### src/rtl/div_controller_if.sv
// Start/done handshake between the EX-stage divide controller and the iterative divider.
// The controller is the master and the divider is the slave.
interface div_controller_if;
   logic [31:0] div_dividend;
   logic [31:0] div_divisor;
   logic        div_is_unsigned;
   logic        div_start;
   logic        div_done;
   logic [31:0] div_val;
   logic [31:0] div_rem;

   modport master (
      output div_dividend,
      output div_divisor,
      output div_is_unsigned,
      output div_start,
      input  div_done,
      input  div_val,
      input  div_rem
   );

   modport slave (
      input  div_dividend,
      input  div_divisor,
      input  div_is_unsigned,
      input  div_start,
      output div_done,
      output div_val,
      output div_rem
   );
endinterface

### src/rtl/div_controller.sv
// Issues RV32M DIV/DIVU/REM/REMU to an iterative divider, stalls EX until done, and
// resolves divide-by-zero and signed overflow locally without starting the divider.
module div_controller #(
   parameter int unsigned RESET_GUARD = 36
) (
   input  logic                    clk,
   input  logic                    rst_n,
   input  logic                    req_valid,
   input  logic [2:0]              funct3,
   input  logic [31:0]             rs1,
   input  logic [31:0]             rs2,
   input  logic [4:0]              rd,
   input  logic                    flush,
   output logic                    stall,
   output logic                    result_valid,
   output logic [31:0]             result,
   output logic [4:0]              result_rd,
   div_controller_if.master        div
);

   localparam int unsigned GuardW = $clog2(RESET_GUARD + 1);

   typedef enum logic [2:0] {StIdle, StIssue, StWait, StDrain, StResp} state_e;

   state_e              state_q;
   logic [GuardW-1:0]   guard_q;
   logic                start_q;
   logic [31:0]         result_q;
   logic [4:0]          rd_q;
   logic [31:0]         dividend_q;
   logic [31:0]         divisor_q;
   logic                uns_q;
   logic                is_rem_q;

   logic                idle;
   logic                guard_zero;
   logic                is_div_req;
   logic                accept;
   logic                div_by_zero;
   logic                overflow;
   logic                bypass;
   logic [31:0]         bypass_res;

   always_comb begin
      idle        = (state_q == StIdle);
      guard_zero  = (guard_q == '0);
      is_div_req  = req_valid & funct3[2];
      accept      = idle & guard_zero & is_div_req & ~flush;
      div_by_zero = (rs2 == 32'h0);
      overflow    = ~funct3[0] & (rs1 == 32'h8000_0000) & (rs2 == 32'hFFFF_FFFF);
      bypass      = div_by_zero | overflow;
      if (div_by_zero) begin
         bypass_res = funct3[1] ? rs1 : 32'hFFFF_FFFF;
      end else begin
         bypass_res = funct3[1] ? 32'h0 : 32'h8000_0000;
      end
   end

   // While the guard runs, a pending divide still stalls so it is not lost.
   always_comb begin
      stall = accept
            | (idle & ~guard_zero & is_div_req)
            | (state_q == StIssue)
            | (state_q == StWait)
            | (state_q == StDrain);
      result_valid = (state_q == StResp) & ~flush;
   end

   assign result              = result_q;
   assign result_rd           = rd_q;
   assign div.div_dividend    = dividend_q;
   assign div.div_divisor     = divisor_q;
   assign div.div_is_unsigned = uns_q;
   assign div.div_start       = start_q;

   always_ff @(posedge clk or negedge rst_n) begin
      if (!rst_n) begin
         state_q    <= StIdle;
         guard_q    <= GuardW'(RESET_GUARD);
         start_q    <= 1'b0;
         result_q   <= '0;
         rd_q       <= '0;
         dividend_q <= '0;
         divisor_q  <= '0;
         uns_q      <= 1'b0;
         is_rem_q   <= 1'b0;
      end else begin
         start_q <= 1'b0;
         if (!guard_zero) begin
            guard_q <= guard_q - GuardW'(1);
         end
         unique case (state_q)
            StIdle: begin
               if (accept) begin
                  dividend_q <= rs1;
                  divisor_q  <= rs2;
                  rd_q       <= rd;
                  is_rem_q   <= funct3[1];
                  uns_q      <= funct3[0];
                  if (bypass) begin
                     result_q <= bypass_res;
                     state_q  <= StResp;
                  end else begin
                     start_q <= 1'b1;
                     state_q <= StIssue;
                  end
               end
            end
            StIssue: begin
               state_q <= flush ? StDrain : StWait;
            end
            StWait: begin
               if (div.div_done && flush) begin
                  state_q <= StIdle;
               end else if (div.div_done) begin
                  result_q <= is_rem_q ? div.div_rem : div.div_val;
                  state_q  <= StResp;
               end else if (flush) begin
                  state_q <= StDrain;
               end
            end
            // Divider cannot be aborted; let the killed run finish before reuse.
            StDrain: begin
               if (div.div_done) begin
                  state_q <= StIdle;
               end
            end
            StResp: begin
               state_q <= StIdle;
            end
            default: begin
               state_q <= StIdle;
            end
         endcase
      end
   end

endmodule

### src/flat_wrapper.sv
// flat-port wrapper written by rule: the top's interface ports become plain ports
module div_controller_flat 
#(
   parameter int unsigned RESET_GUARD = 36
)
  (clk, rst_n, req_valid, funct3, rs1, rs2, rd, flush, stall, result_valid, result, result_rd, div_div_dividend, div_div_divisor, div_div_is_unsigned, div_div_start, div_div_done, div_div_val, div_div_rem);
  div_controller_if div_i ();
  input  logic clk;
  input  logic rst_n;
  input  logic req_valid;
  input  logic [2:0] funct3;
  input  logic [31:0] rs1;
  input  logic [31:0] rs2;
  input  logic [4:0] rd;
  input  logic flush;
  output logic stall;
  output logic result_valid;
  output logic [31:0] result;
  output logic [4:0] result_rd;
  output wire logic [$bits(div_i.div_dividend)-1:0] div_div_dividend;
  output wire logic [$bits(div_i.div_divisor)-1:0] div_div_divisor;
  output wire logic [$bits(div_i.div_is_unsigned)-1:0] div_div_is_unsigned;
  output wire logic [$bits(div_i.div_start)-1:0] div_div_start;
  input wire logic [$bits(div_i.div_done)-1:0] div_div_done;
  input wire logic [$bits(div_i.div_val)-1:0] div_div_val;
  input wire logic [$bits(div_i.div_rem)-1:0] div_div_rem;
  assign div_div_dividend = div_i.div_dividend;
  assign div_div_divisor = div_i.div_divisor;
  assign div_div_is_unsigned = div_i.div_is_unsigned;
  assign div_div_start = div_i.div_start;
  assign div_i.div_done = div_div_done;
  assign div_i.div_val = div_div_val;
  assign div_i.div_rem = div_div_rem;
  div_controller #(.RESET_GUARD(RESET_GUARD)) u_core (.clk(clk), .rst_n(rst_n), .req_valid(req_valid), .funct3(funct3), .rs1(rs1), .rs2(rs2), .rd(rd), .flush(flush), .stall(stall), .result_valid(result_valid), .result(result), .result_rd(result_rd), .div(div_i));
endmodule
### config.mk
export PLATFORM = ihp-sg13g2
export DESIGN_NAME = div_controller_flat
export DESIGN_NICKNAME = d
export VERILOG_FILES = /design/src/rtl/div_controller_if.sv /design/src/rtl/div_controller.sv /design/src/flat_wrapper.sv
export SDC_FILE = /design/constraint.sdc
export NUM_CORES = 1
export LEC_CHECK = 0
export ABC_AREA = 1
export BUFFER_PORTS_ARGS = -buffer_cell sg13g2_buf_2
export CAP_MARGIN = 20
export CORE_ASPECT_RATIO = 1.1
export CORE_MARGIN = 30
export CORE_UTILIZATION = 47
export CTS_BUF_LIST = sg13g2_buf_8
export DETAILED_ROUTE_END_ITERATION = 16
export PLACE_DENSITY = 0.86
export RECOVER_POWER = 50
export SLEW_MARGIN = 5
export SYNTH_ARGS = -nofsm -noshare
export SYNTH_HDL_FRONTEND = slang
export SYNTH_SLANG_ARGS = --single-unit
export TNS_END_PERCENT = 20
### constraint.sdc
create_clock -name clk -period 1.1 [get_ports clk]
set_input_delay 0.22 -clock clk [delete_from_list [all_inputs] [get_ports clk]]
set_output_delay 0.22 -clock clk [all_outputs]
set_load 0.03 [all_outputs]
# Yosys cells after proc, flatten, opt, wreduce, memory -nomap -nowiden
# Index checks and enable logic that the tools add are counted.
[word_totals]
regBits = 113
in_bits = 141
word_cells = 67
[classes]
n_addsub = 1
n_eq_ne = 12
n_mux = 20
bitwise_logic = 17
n_reduce_logical = 8
[ops]
columns = ["operator", "count"]
rows = [
  ["32-bit two-way mux", 8],
  ["32-bit equality test (second input constant)", 2],
  ["32-bit case mux with 2 select lines", 1],
  ["32-bit zero test", 1],
  ["3-bit two-way mux", 6],
  ["3-bit case mux with 4 select lines", 1],
  ["2-bit inequality test (second input constant)", 5],
  ["1-bit bitwise AND", 9],
  ["3-bit by 2-bit equality test with 1-bit output (second input constant)", 2],
  ["6-bit zero test", 1],
  ["6-bit by 1-bit subtractor with 6-bit output (second input constant)", 1],
  ["1-bit bitwise OR", 5],
  ["5-bit AND reduction", 1],
  ["1-bit two-way mux", 4],
  ["4-bit inequality test (second input constant)", 1],
  ["3-bit by 1-bit equality test with 1-bit output (second input constant)", 1],
  ["3-bit equality test (second input constant)", 1],
  ["3-bit zero test", 1],
  ["1-bit inverter", 3],
  ["3-bit AND reduction", 1],
  ["2-bit AND reduction", 1],
  ["2-bit nonzero test", 1],
  ["1-bit logical AND", 1],
]

# Longest topological paths before layout
# Gate-level depths: netlist of run 1.
[logic_depth]
word_depth = 8
depth_mapped = 14
mapped_depth_nobuf = 11

# Worst setup path after synthesis of run 1
# No wires, ideal clock.
[synth_timing]
path_type = "register to register"
startpoint = "register u_core.guard_q[0]"
endpoint = "register u_core.result_q[0], in the netlist u_core.result[0]"
t_arrival_ns = 1.076
slack_ns = -0.096
stages_incl_launch_ff = 14
path_buffers = 3
synth_period_minus_slack_ns = 1.196
cell_sequence = "dfrbpq_1 inv_1 nand3_1 nor2_2 nand2b_2 nor2_2 nand2_1 buf_4 nand2_2 nand3_1 buf_4 buf_4 nand2_1 nand2_1"
[synth_between]
elab_chain_cells = 6
[synth_rtl]
columns = ["item", "line_no", "rtl"]
rows = [
  ["start: declaration", "div_controller.sv:26", "logic [GuardW-1:0] guard_q;"],
  ["start signal: assignment", "div_controller.sv:79", "guard_q <= GuardW'(RESET_GUARD);"],
  ["start signal: assignment", "div_controller.sv:90", "guard_q <= guard_q - GuardW'(1);"],
  ["6-bit zero test", "div_controller.sv:46", "guard_zero = (guard_q == '0);"],
  ["1-bit bitwise AND (3 in a row)", "div_controller.sv:48", "accept = idle & guard_zero & is_div_req & ~flush;"],
  ["2-bit inequality test (no line)", "n/a", ""],
  ["5-bit AND reduction (no line)", "n/a", ""],
  ["end signal: assignment", "div_controller.sv:101", "result_q <= bypass_res;"],
  ["end signal: assignment", "div_controller.sv:116", "result_q <= is_rem_q ? div.div_rem : div.div_val;"],
  ["end: declaration", "div_controller.sv:28", "logic [31:0] result_q;"],
]
# No other way between the ends.
# A chain may end at the register's enable or synchronous reset.

# Final worst setup path of run 1
[layout_timing]
startpoint = "register u_core.guard_q[0]"
endpoint = "register u_core.result_q[21], in the netlist u_core.result[21]"
# Same word-level chain as after synthesis.

==> reports/qor.json, run 1 <==
{
  "status": "complete, but fails checks",
  "failed_checks": "max-fanout violations, negative setup slack",
  "synth_area_per_cell_um2": 15.0,
  "tritoncts": "done",
  "nets": 1329,
  "drt-metal2-wl_um": 18700,
  "comb_power_share_pct": 34.7,
  "start_util_pct": 47.3,
  "top_layer_used": "Metal4",
  "synth_fp_nets": 864,
  "remaining_drc_errors": 0,
  "tapcell.inserted": 0,
  "total_leakage_power_nw": 553,
  "clock_group_share_of_total_power_pct": 23.3,
  "initial_drt_pass_iterations": 4,
  "finalNonFillerCells": 1201,
  "initialDrtViolationCount": 398,
  "report.final.hold_viol_count": 0,
  "syn_inst": 723,
  "synthDominantAreaCellType": "dfrbpq_1",
  "sw_frac_of_total_pct": 30.9,
  "cp_data_arrival_time_ns": 1.52,
  "final_layout_size_suffix_gt1_share_pct": 34.1,
  "hold_slack_ns": 0.123,
  "synthTopCellsByArea": "dfrbpq_1 (51%), nand2_1 (14%), o21ai_1 (8.2%), mux2_1 (6.4%), nand2b_1 (5.4%)",
  "floorplan.die.height_um": 219,
  "viasPerCell": 5.55,
  "detail_placement_hpwl_um": 28100,
  "route.final.wire_length_um": 34400,
  "power_switching_w": 0.00639,
  "finalMaxSlewViolations": 0,
  "ant_nets": 0,
  "core.rowCount": 42,
  "max_slew_margin_pct": 90.6,
  "synth.top_cell.area_share_pct": 51.0,
  "setup.worst_path.end_class": "flip-flop",
  "clock_latency_ns": 0.30,
  "yosysUniqueCellTypes": 23,
  "cts.root.buffer_cell": "buf_8",
  "cap_violations": 0,
  "number_of_buffers_inserted_during_clock_tree_synthesis": 49,
  "gr-usage-all-layers_pct": 9.91,
  "max_freq_mhz": 740,
  "via_count_of_the_first_global_routing_pass": 6654,
  "fin_util_pct": 70.7,
  "period_share_pct": 123,
  "setup_total_negative_slack_ns": -15.57,
  "min_path_type": "primary input to flip-flop",
  "drv_fanout": 1,
  "die_w_um": 205,
  "power.sequential.fraction_pct": 42.0,
  "yosys_register_bits": 113,
  "wl_per_cell_um": 28.7,
  "power_report.internal_total_w": 0.0143,
  "mappedNetlistArea_um2": 10900,
  "path_clk_slew_ns": 0.03,
  "worst_pin_slew_ns": 0.236,
  "antenna_found_initial": 0,
  "ys_seq_area_share_pct": 51.0,
  "min_period_ns": 1.35,
  "via_count": 6661,
  "cts_max_path_buffers": 3,
  "worst_slack_ns": -0.251,
  "dp.cells": 1119,
  "fill_cells": 1081,
  "dieArea_um2": 45000,
  "boundaryPins": 246,
  "worst_setup_path_start_kind": "flip-flop",
  "numPortBuffers": 245,
  "antenna_fix_cells": 0,
  "rsz0062_at_grt": "yes",
  "first_pass_grt_wire_length_um": 49400,
  "largest_net_degree_at_the_start_of_global_routing": 17,
  "wl_metal4_um": 1650,
  "finalClockSkew_ns": 0.00736,
  "gp_congestion": 0.605,
  "worst-endpoint-required_ns": 1.27,
  "yosysWarnings": 1,
  "clock_sink_count": 113,
  "gr-total-overflow": 0,
  "final-setup-viol-count": 108,
  "preCtsSetupSlack_ns": -0.439,
  "area.growth.synth_to_final_pct": 49.4,
  "clock_tree.htree_level_count": 5,
  "maximum_resistive_drop_on_vdd_uv": 24800,
  "power-per-cell-area_nw_per_um2": 1270,
  "synth_top_flop_cell": "dfrbpq_1",
  "core_um2": 22900,
  "timing_worst_setup_path_type": "flip-flop to flip-flop",
  "crit_fanout": 6,
  "metal3WireLength_um": 14100
}
[power groups by stage]
stage	sequential, W	combinational, W	clock (W)
after floorplan	0.0100	0.00227	0
after global placement	0.00861	0.00673	0
after detailed placement	0.00867	0.00687	0
after CTS	0.00867	0.00710	0.00483
after global routing	0.00880	0.00769	0.00505
final	0.00867	0.00716	0.00482
[cells in the mapped netlist, types with 2 or more instances]
master and number:
dfrbpq_1 113, mux2_1 38, buf_4 5, nor2_1 43, nand2_2 2, nand4_1 34
nor3_1 3, buf_1 33, nor2b_1 2, nand2b_1 65, inv_1 45, o21ai_1 98
nor2_2 3, buf_2 10, nand2_1 204, a21oi_1 5, nand3_1 14
[area by class of cell]
class / count / area, um^2 / area share [%]
Sequential cell: 113 / 5540 / 34.1
Multi-Input combinational cell: 516 / 4810 / 29.7
Timing Repair Buffer: 462 / 4370 / 26.9
Clock buffer: 49 / 1160 / 7.13
Inverter: 46 / 258 / 1.59
Clock inverter: 15 / 81.6 / 0.504
[cells in the final DEF (no fill, tap or decap), drive strengths merged]
master,synthesis,routed
a21o,1,1
a21oi,5,5
a22oi,1,1
and2,1,1
buf,48,511
dfrbpq,113,113
inv,46,61
mux2,38,38
nand2,206,206
nand2b,66,66
nand3,14,14
nand4,34,34
nor2,46,46
nor2b,2,2
nor3,3,3
o21ai,98,98
xnor2,1,1
[registers in the layout, indices dropped and copies added, names as in the netlist]
name                        flops
u_core.div.div_dividend        32
u_core.div.div_divisor         32
u_core.result                  32
u_core.guard_q                  6
u_core.result_rd                5
u_core.state_q                  3
u_core.div.div_is_unsigned      1
u_core.div.div_start            1
u_core.is_rem_q                 1
[repair_timing]
item                                   in CTS  in global routing
pin swaps                                  11                  5
setup buffers                              17                  2
endpoints found under the hold margin       0                  0
setup endpoints to repair                 105                111
hold buffers                                0                  0
gates resized for setup                    46                 23
[worst paths after layout]
path	slack, ns	end	cells after the start	from
hold reg to reg	0.28	u_core.result[30]	2	u_core.result[30]
max in group asynchronous	0.29	u_core.div.div_dividend[31]	3	rst_n
hold / removal	0.12	u_core.result_rd[4]	2	rd[4]
min in group asynchronous	0.38	u_core.div.div_divisor[24]	2	rst_n
setup / recovery	-0.25	u_core.result[21]	13	u_core.guard_q[0]
setup reg to reg	-0.25	u_core.result[21]	13	u_core.guard_q[0]
[metrics by stage]
step / power (W) / area, um^2
floorplan: 0.0123 / 10900
global placement: 0.0153 / 14600
detailed placement: 0.0155 / 14600
CTS: 0.0206 / 16100
global route: 0.0215 / 16200
finish: 0.0207 / 16200
[routing by layer]
metal | vias up | GRT usage [%]
Metal1 | 3401 | -
Metal2 | 3061 | 25.7
Metal3 | 199 | 14.4
Metal4 | 0 | 0.931
Metal5 | - | 0
[worst max-delay path, cell delays in order, from the launching register on]
cell	delay, ns
dfrbpq_1	0.18
inv_2	0.04
nand3_1	0.10
nor2_2	0.08
nand2b_2	0.07
nor2_2	0.07
buf_1	0.08
nand2_2	0.06
nand2_2	0.07
nand3_1	0.13
buf_4	0.14
buf_8	0.09
nand2_1	0.05
nand2_1	0.06
[cells by family after synthesis]
group | count (synthesis) | share of synthesized area, %
compound gates | 105 | 8.82
xor+xnor | 1 | 0.134
simple gates | 372 | 27.7
mux | 38 | 6.35
flops | 113 | 51.0
buf+inv | 94 | 6.03
(Power assumes the default switching activity.)
==> run 2: changes to the inputs <==
--- a/config.mk
+++ b/config.mk
@@ -10,10 +10,10 @@
 export CAP_MARGIN = 20
 export CORE_ASPECT_RATIO = 1.1
 export CORE_MARGIN = 30
-export CORE_UTILIZATION = 47
+export CORE_UTILIZATION = 35
 export CTS_BUF_LIST = sg13g2_buf_8
 export DETAILED_ROUTE_END_ITERATION = 16
-export PLACE_DENSITY = 0.86
+export PLACE_DENSITY = 0.68
 export RECOVER_POWER = 50
 export SLEW_MARGIN = 5
 export SYNTH_ARGS = -nofsm -noshare
==> run 2 against run 1 <==
The flow still finishes with violations (max-fanout violations, negative setup slack). Cell area up 2.8%. Power grew 1.3%. Die area up 24%. Sequential cell count unchanged. Sequential power hardly changed. Critical endpoint is now stall. Highest routed layer unchanged.
==> reports/qor.json, run 2 (synthesis results as in run 1) <==
{
  "initial_drt_pass_iterations": {"value": 4, "change": "unchanged"},
  "first_pass_grt_wire_length": {"value": 48800, "unit": "um", "change": "-1.3%"},
  "fill_cells": {"value": 1737, "change": "+61%"},
  "antenna_found_initial": {"value": 0, "change": "unchanged"},
  "final-setup-viol-count": {"value": 109, "change": "+0.93%"},
  "failed_checks": "max-fanout violations, negative setup slack",
  "worst_slack": {"value": -0.249, "unit": "ns", "change": "+0.00274 ns"},
  "cap_violations": {"value": 0, "change": "unchanged"},
  "finalMaxSlewViolations": {"value": 0, "change": "unchanged"},
  "worst_path_largest_cell_delay": {"value": 0.19, "unit": "ns", "change": "about the same"},
  "dieArea": {"value": 55800, "unit": "um^2", "change": "+24%"},
  "final_layout_size_suffix_gt1_share": {"value": 33.0, "unit": "%", "change": "-1.1 points"},
  "tapcell.inserted": {"value": 0, "change": "unchanged"},
  "largest_net_degree_at_the_start_of_global_routing": {"value": 17, "change": "unchanged"},
  "remaining_drc_errors": {"value": 0, "change": "unchanged"},
  "worst_setup_path_start_kind": "flip-flop",
  "start_util": {"value": 35.7, "unit": "%", "change": "-12 points"},
  "power-per-cell-area": {"value": 1260, "unit": "nW/um^2", "change": "-1.5%"},
  "multi_input_comb_area": {"value": 4730, "unit": "um^2", "change": "-1.8%"},
  "cts_hold_repair.buffers": {"value": 0, "change": "unchanged"},
  "layout.cells.most_common": "buf_2",
  "top_family_by_delay_on_critical_path": "simple AND/OR/NAND/NOR gates",
  "finalClockSkew": {"value": 0.00898, "unit": "ns", "change": "+0.00162 ns"},
  "preCtsSetupSlack": {"value": -0.399, "unit": "ns", "change": "+0.0402 ns"},
  "via_count": {"value": 6382, "change": "-4.2%"},
  "drv_fanout": {"value": 1, "change": "unchanged"},
  "crit_fanout": {"value": 2, "change": "-4"},
  "gr-total-overflow": {"value": 0, "change": "unchanged"},
  "drt-metal2-wl": {"value": 18700, "unit": "um", "change": "+0.26%"},
  "commonest_cells_after_routing_fill_and_taps_aside": "buf_2 (265), nand2_1 (193), buf_1 (145)",
  "via_count_of_the_first_global_routing_pass": {"value": 6509, "change": "-2.2%"},
  "number_of_buffers_inserted_during_clock_tree_synthesis": {"value": 49, "change": "unchanged"},
  "detail_placement_hpwl": {"value": 28700, "unit": "um", "change": "+2.0%"},
  "top_layer_used": "Metal4",
  "worst-endpoint-required": {"value": 0.88, "unit": "ns", "change": "-0.39 ns"},
  "viasPerCell": {"value": 5.29, "change": "-4.7%"},
  "area.growth.synth_to_final_pct": 53.5,
  "rsz0062_at_grt": "yes",
  "gr-usage-all-layers": {"value": 8.12, "unit": "%", "change": "-1.8 points"},
  "route.final.wire_length": {"value": 34600, "unit": "um", "change": "+0.65%"},
  "clock_sink_count": {"value": 113, "change": "unchanged"},
  "report.final.hold_viol_count": {"value": 0, "change": "unchanged"},
  "path_clk_slew": {"value": 0.03, "unit": "ns", "change": "about the same"},
  "cp_data_arrival_time": {"value": 1.13, "unit": "ns", "change": "-0.39 ns"},
  "nets": {"value": 1335, "change": "+0.45%"},
  "critPathBufInv": {"value": 3, "change": "-1"},
  "setup.worst_path.end_class": "primary output",
  "status": "complete, but fails checks",
  "cts_max_path_buffers": {"value": 3, "change": "unchanged"},
  "crit_path_max_delay_cell_type": "dfrbpq_2",
  "cts.root.buffer_cell": "buf_8",
  "seqCellArea": {"value": 5540, "unit": "um^2", "change": "about the same"},
  "core": {"value": 30400, "unit": "um^2", "change": "+33%"},
  "period_share": {"value": 123, "unit": "%", "change": "-0.25 points"},
  "fin_util": {"value": 54.8, "unit": "%", "change": "-16 points"},
  "core.rowCount": {"value": 48, "change": "+14%"},
  "numPortBuffers": {"value": 245, "change": "unchanged"},
  "ant_nets": {"value": 0, "change": "unchanged"},
  "antenna_fix_cells": {"value": 0, "change": "unchanged"},
  "total_leakage_power": {"value": 982, "unit": "nW", "change": "+78%"},
  "min_path_type": "primary input to flip-flop",
  "maximum_resistive_drop_on_vdd": {"value": 19300, "unit": "uV", "change": "-22%"},
  "timing_worst_setup_path_type": "flip-flop to primary output",
  "wl_per_cell": {"value": 28.7, "unit": "um", "change": "+0.15%"},
  "crit_path_cell_trace": "inv_2 > nand2_2 > nor2_2 > nand3_1 > nor2_1 > buf_1 > a21oi_2 > o21ai_1 > buf_2",
  "max_slew_margin": {"value": 88.7, "unit": "%", "change": "-1.9 points"},
  "clock_latency": {"value": 0.31, "unit": "ns", "change": "about the same"},
  "die_w": {"value": 228, "unit": "um", "change": "+11%"},
  "tritoncts": "done",
  "wl_metal4": {"value": 1100, "unit": "um", "change": "-33%"},
  "worst_pin_slew": {"value": 0.283, "unit": "ns", "change": "+0.0474 ns"},
  "metal3WireLength": {"value": 14800, "unit": "um", "change": "+5.2%"},
  "max_freq": {"value": 741, "unit": "MHz", "change": "+0.20%"},
  "gp_congestion": {"value": 0.578, "change": "-4.4%"},
  "boundaryPins": {"value": 246, "change": "unchanged"},
  "floorplan.die.height": {"value": 245, "unit": "um", "change": "+12%"},
  "clock_tree.htree_level_count": {"value": 5, "change": "unchanged"},
  "setup_total_negative_slack": {"value": -14.13, "unit": "ns", "change": "+1.44 ns"},
  "initialDrtViolationCount": {"value": 398, "change": "unchanged"},
  "min_period": {"value": 1.35, "unit": "ns", "change": "-0.00274 ns"}
}
run 2: through the flow:
stage,total power [W],std cells,hold slack (ns),cell area (um^2)
finish,0.0209,1207,0.114,16700
global route,0.0219,1207,0.0808,16700
CTS,0.0207,1193,0.0924,16200
detailed placement,0.0158,1123,0.277,14800
global placement,0.0157,1123,0.277,14800
floorplan,0.0123,723,0.242,10900
run 2: worst register-to-register path, delay by kind of cell, from the launching register on:
| kind | cells | stage delay [ns] |
|---|---|---|
| buf+inv | 6 | 0.49 |
| simple gates | 5 | 0.39 |
| flops | 1 | 0.19 |
| compound gates | 1 | 0.09 |
run 2: worst paths after layout:
check / startpoint / end / slack, ns / cells after the start
max: u_core.state_q[1] / stall / -0.25 / 9
max in group asynchronous: rst_n / u_core.result[24] / 0.26 / 3
min: rd[3] / u_core.result_rd[3] / 0.11 / 2
max reg2reg: u_core.state_q[1] / u_core.div.div_dividend[23] / -0.18 / 12
min reg2reg: u_core.div.div_dividend[6] / u_core.div.div_dividend[6] / 0.28 / 2
min in group asynchronous: rst_n / u_core.result_rd[0] / 0.42 / 2
run 2: timing repair:
item	in CTS	in global routing
endpoints found under the setup margin	109	109
gates cloned	0	0
setup buffers	6	15
pin swaps	10	23
resized for setup	11	52
run 2: layout make-up:
class                      instances  area share [%]
clock inverter                    15           0.490
sequential                       113            33.2
multi-input combinational        516            28.4
inverter                          46            1.54
clock buffer                      49            6.94
timing repair buffer             468            29.4
run 2: where the power goes:
| group | internal [W] | total, W | switching, W |
|---|---|---|---|
| clock network | 0.00329 | 0.00483 | 0.00154 |
| logic | 0.00324 | 0.00742 | 0.00418 |
| registers | 0.00802 | 0.00866 | 0.000640 |
| total | 0.0146 | 0.0209 | 0.00636 |
run 2: per-layer routing:
layer	vias to the layer above	global-route usage, %
Metal1	3404	-
Metal5	-	0
Metal2	2847	20.6
Metal3	131	12.6
Metal4	0	0.199
==> run 3: changes to the inputs <==
--- a/config.mk
+++ b/config.mk
@@ -8,12 +8,14 @@
 export ABC_AREA = 1
 export BUFFER_PORTS_ARGS = -buffer_cell sg13g2_buf_2
 export CAP_MARGIN = 20
+export CELL_PAD_IN_SITES_DETAIL_PLACEMENT = 1
+export CELL_PAD_IN_SITES_GLOBAL_PLACEMENT = 1
 export CORE_ASPECT_RATIO = 1.1
 export CORE_MARGIN = 30
 export CORE_UTILIZATION = 35
 export CTS_BUF_LIST = sg13g2_buf_8
 export DETAILED_ROUTE_END_ITERATION = 16
-export PLACE_DENSITY = 0.68
+export PLACE_DENSITY = 0.85
 export RECOVER_POWER = 50
 export SLEW_MARGIN = 5
 export SYNTH_ARGS = -nofsm -noshare
==> run 3 against run 2 <==
The run still ends with max-fanout violations, negative setup slack unresolved. Clock skew grew 0.0066 ns. Routed wire length grew 12%. Cell area is 3.5% lower. Maximum frequency decreased by 4.3%. Utilization down 1.9 points. Critical path depth decreased by 1. First-iteration DRC count down 17%. Final cell count decreased by 0.33%. Register-to-register slack lost 0.10 ns. Sequential share of layout area grew 1.2 points. Clock power up 1%. Count of clock-buffer cells in the layout stayed put.
==> reports/qor.json, run 3 (synthesis results as in run 1) <==
{
  "most_used_cell_cp": "buf_1",
  "worst_slack": {"value": -0.309, "unit": "ns", "change": "-0.0600 ns"},
  "core.rowCount": {"value": 48, "change": "unchanged"},
  "min_path_type": "primary input to flip-flop",
  "largest_net_degree_at_the_start_of_global_routing": {"value": 17, "change": "unchanged"},
  "die_w": {"value": 228, "unit": "um", "change": "unchanged"},
  "multi_input_comb_area": {"value": 4690, "unit": "um^2", "change": "-0.77%"},
  "metal3WireLength": {"value": 15800, "unit": "um", "change": "+6.9%"},
  "gp_congestion": {"value": 0.593, "change": "+2.5%"},
  "gr-usage-all-layers": {"value": 9.03, "unit": "%", "change": "+0.90 points"},
  "remaining_drc_errors": {"value": 0, "change": "unchanged"},
  "rsz0062_at_grt": "yes",
  "worst-endpoint-required": {"value": 0.88, "unit": "ns", "change": "about the same"},
  "initialDrtViolationCount": {"value": 329, "change": "-17%"},
  "boundaryPins": {"value": 246, "change": "unchanged"},
  "numPortBuffers": {"value": 245, "change": "unchanged"},
  "gr-total-overflow": {"value": 0, "change": "unchanged"},
  "finalClockSkew": {"value": 0.0156, "unit": "ns", "change": "+0.00657 ns"},
  "top_family_by_delay_on_critical_path": "buffers and inverters",
  "final_layout_size_suffix_gt1_share": {"value": 31.1, "unit": "%", "change": "-1.9 points"},
  "crit_path_max_delay_cell_type": "dfrbpq_2",
  "tapcell.inserted": {"value": 0, "change": "unchanged"},
  "cts.root.buffer_cell": "buf_8",
  "first_pass_grt_wire_length": {"value": 54400, "unit": "um", "change": "+12%"},
  "fill_cells": {"value": 2217, "change": "+28%"},
  "status": "complete, but fails checks",
  "report.final.hold_viol_count": {"value": 0, "change": "unchanged"},
  "layout.cells.most_common": "buf_2",
  "cts_max_path_buffers": {"value": 3, "change": "unchanged"},
  "core": {"value": 30400, "unit": "um^2", "change": "unchanged"},
  "area.growth.synth_to_final_pct": 48.1,
  "cp_data_arrival_time": {"value": 1.19, "unit": "ns", "change": "+0.06 ns"},
  "clock_sink_count": {"value": 113, "change": "unchanged"},
  "floorplan.die.height": {"value": 245, "unit": "um", "change": "unchanged"},
  "total_leakage_power": {"value": 874, "unit": "nW", "change": "-11%"},
  "clock_latency": {"value": 0.31, "unit": "ns", "change": "about the same"},
  "failed_checks": "max-fanout violations, negative setup slack",
  "path_clk_slew": {"value": 0.03, "unit": "ns", "change": "about the same"},
  "start_util": {"value": 35.7, "unit": "%", "change": "unchanged"},
  "power-per-cell-area": {"value": 1290, "unit": "nW/um^2", "change": "+2.7%"},
  "maximum_resistive_drop_on_vdd": {"value": 19500, "unit": "uV", "change": "+1.0%"},
  "worst_pin_slew": {"value": 0.282, "unit": "ns", "change": "-0.00123 ns"},
  "finalMaxSlewViolations": {"value": 0, "change": "unchanged"},
  "wl_metal4": {"value": 1280, "unit": "um", "change": "+16%"},
  "nets": {"value": 1331, "change": "-0.30%"},
  "period_share": {"value": 128, "unit": "%", "change": "+5.5 points"},
  "worst_path_largest_cell_delay": {"value": 0.19, "unit": "ns", "change": "about the same"},
  "drv_fanout": {"value": 1, "change": "unchanged"},
  "antenna_found_initial": {"value": 0, "change": "unchanged"},
  "drt-metal2-wl": {"value": 21700, "unit": "um", "change": "+16%"},
  "route.final.wire_length": {"value": 38900, "unit": "um", "change": "+12%"},
  "detail_placement_hpwl": {"value": 31800, "unit": "um", "change": "+11%"},
  "timing_worst_setup_path_type": "flip-flop to primary output",
  "critPathBufInv": {"value": 4, "change": "+1"},
  "number_of_buffers_inserted_during_clock_tree_synthesis": {"value": 49, "change": "unchanged"},
  "wl_per_cell": {"value": 32.3, "unit": "um", "change": "+13%"},
  "setup.worst_path.end_class": "primary output",
  "power.total": {"value": 0.0207, "unit": "W", "change": "-0.97%"},
  "seqCellArea": {"value": 5540, "unit": "um^2", "change": "about the same"},
  "viasPerCell": {"value": 5.49, "change": "+3.8%"},
  "via_count": {"value": 6603, "change": "+3.5%"},
  "cap_violations": {"value": 0, "change": "unchanged"},
  "worst_setup_path_start_kind": "flip-flop",
  "fin_util": {"value": 52.9, "unit": "%", "change": "-1.9 points"},
  "antenna_fix_cells": {"value": 0, "change": "unchanged"},
  "commonest_cells_after_routing_fill_and_taps_aside": "buf_2 (271), nand2_1 (203), buf_1 (157)",
  "crit_path_cell_trace": "inv_4 > nand2_2 > nor2_2 > nand3_1 > buf_1 > buf_1 > o21ai_1 > buf_2",
  "max_slew_margin": {"value": 88.7, "unit": "%", "change": "about the same"},
  "max_freq": {"value": 710, "unit": "MHz", "change": "-4.3%"},
  "ant_nets": {"value": 0, "change": "unchanged"},
  "dieArea": {"value": 55800, "unit": "um^2", "change": "unchanged"},
  "crit_fanout": {"value": 3, "change": "+1"},
  "tritoncts": "done",
  "initial_drt_pass_iterations": {"value": 4, "change": "unchanged"},
  "final-setup-viol-count": {"value": 109, "change": "unchanged"},
  "clock_tree.htree_level_count": {"value": 5, "change": "unchanged"},
  "via_count_of_the_first_global_routing_pass": {"value": 6960, "change": "+6.9%"},
  "min_period": {"value": 1.41, "unit": "ns", "change": "+0.0600 ns"},
  "hold_slack": {"value": 0.115, "unit": "ns", "change": "+0.000943 ns"}
}
==> run 3: changes by cell type in the layout (fill, tap and decap cells not counted), moves of 4 or more <==
cell and change:
buf_1 +12, buf_16 -10, nand2_1 +10, nand2_2 -10
buf_8 -8, buf_2 +6, buf_4 -4
==> run 3: timing repair <==
item                                    in CTS  in global routing
gates cloned                                 0                  0
hold buffers                                 0                  0
setup buffers                                3                  6
pin swaps                                    6                  9
endpoints found under the setup margin     109                111
resized for setup                            4                 18
==> run 3: layout make-up <==
type / count / area share [%]
Clock buffer: 49 / 7.19
Timing Repair Buffer: 464 / 27.0
Clock inverter: 15 / 0.508
Multi-Input combinational cell: 516 / 29.2
Sequential cell: 113 / 34.5
Inverter: 46 / 1.63
==> run 3: worst register-to-register path, stage by stage, from the launching register on <==
cell      delay, ns
dfrbpq_2       0.19
inv_4          0.03
nand2_2        0.06
nor2_2         0.07
nand3_1        0.12
nor2_2         0.08
buf_1          0.09
nand2_2        0.07
nand2_2        0.07
nand3_1        0.15
buf_8          0.13
buf_8          0.08
nand2_1        0.05
nand2_1        0.07
==> run 3: final timing paths <==
path / startpoint / endpoint / slack, ns / cells past startpoint
min in group asynchronous: rst_n / u_core.div.div_divisor[2] / 0.22 / 1
max reg2reg: u_core.state_q[1] / u_core.result[22] / -0.28 / 13
max in group asynchronous: rst_n / u_core.div.div_divisor[26] / 0.13 / 4
min reg2reg: u_core.result[14] / u_core.result[14] / 0.28 / 2
max: u_core.state_q[1] / stall / -0.31 / 8
min: rd[1] / u_core.result_rd[1] / 0.12 / 2
==> run 3: where the power goes <==
part	switching [W]	internal (W)
sequential	0.000622	0.00802
combinational	0.00431	0.00286
clock	0.00161	0.00329
total	0.00654	0.0142
==> run 3: routing by layer <==
layer | track usage (%) | vias up | share of wire (%)
Metal3 | 13.1 | 136 | 41
Metal4 | 0.374 | 0 | 3.3
Metal5 | 0 | - | 0
Metal1 | - | 3392 | -
Metal2 | 23.9 | 3075 | 56
==> run 3: stage by stage <==
stage,instance area [um^2],setup TNS [ns],worst slack [ns],std cells
finish,16100,-20.19,-0.309,1203
detailed placement,14800,-21.76,-0.408,1130
global route,16100,-32.68,-0.410,1203
floorplan,10900,-5.31,-0.0963,723
global placement,14800,-17.62,-0.369,1128
CTS,16100,-20.87,-0.279,1197
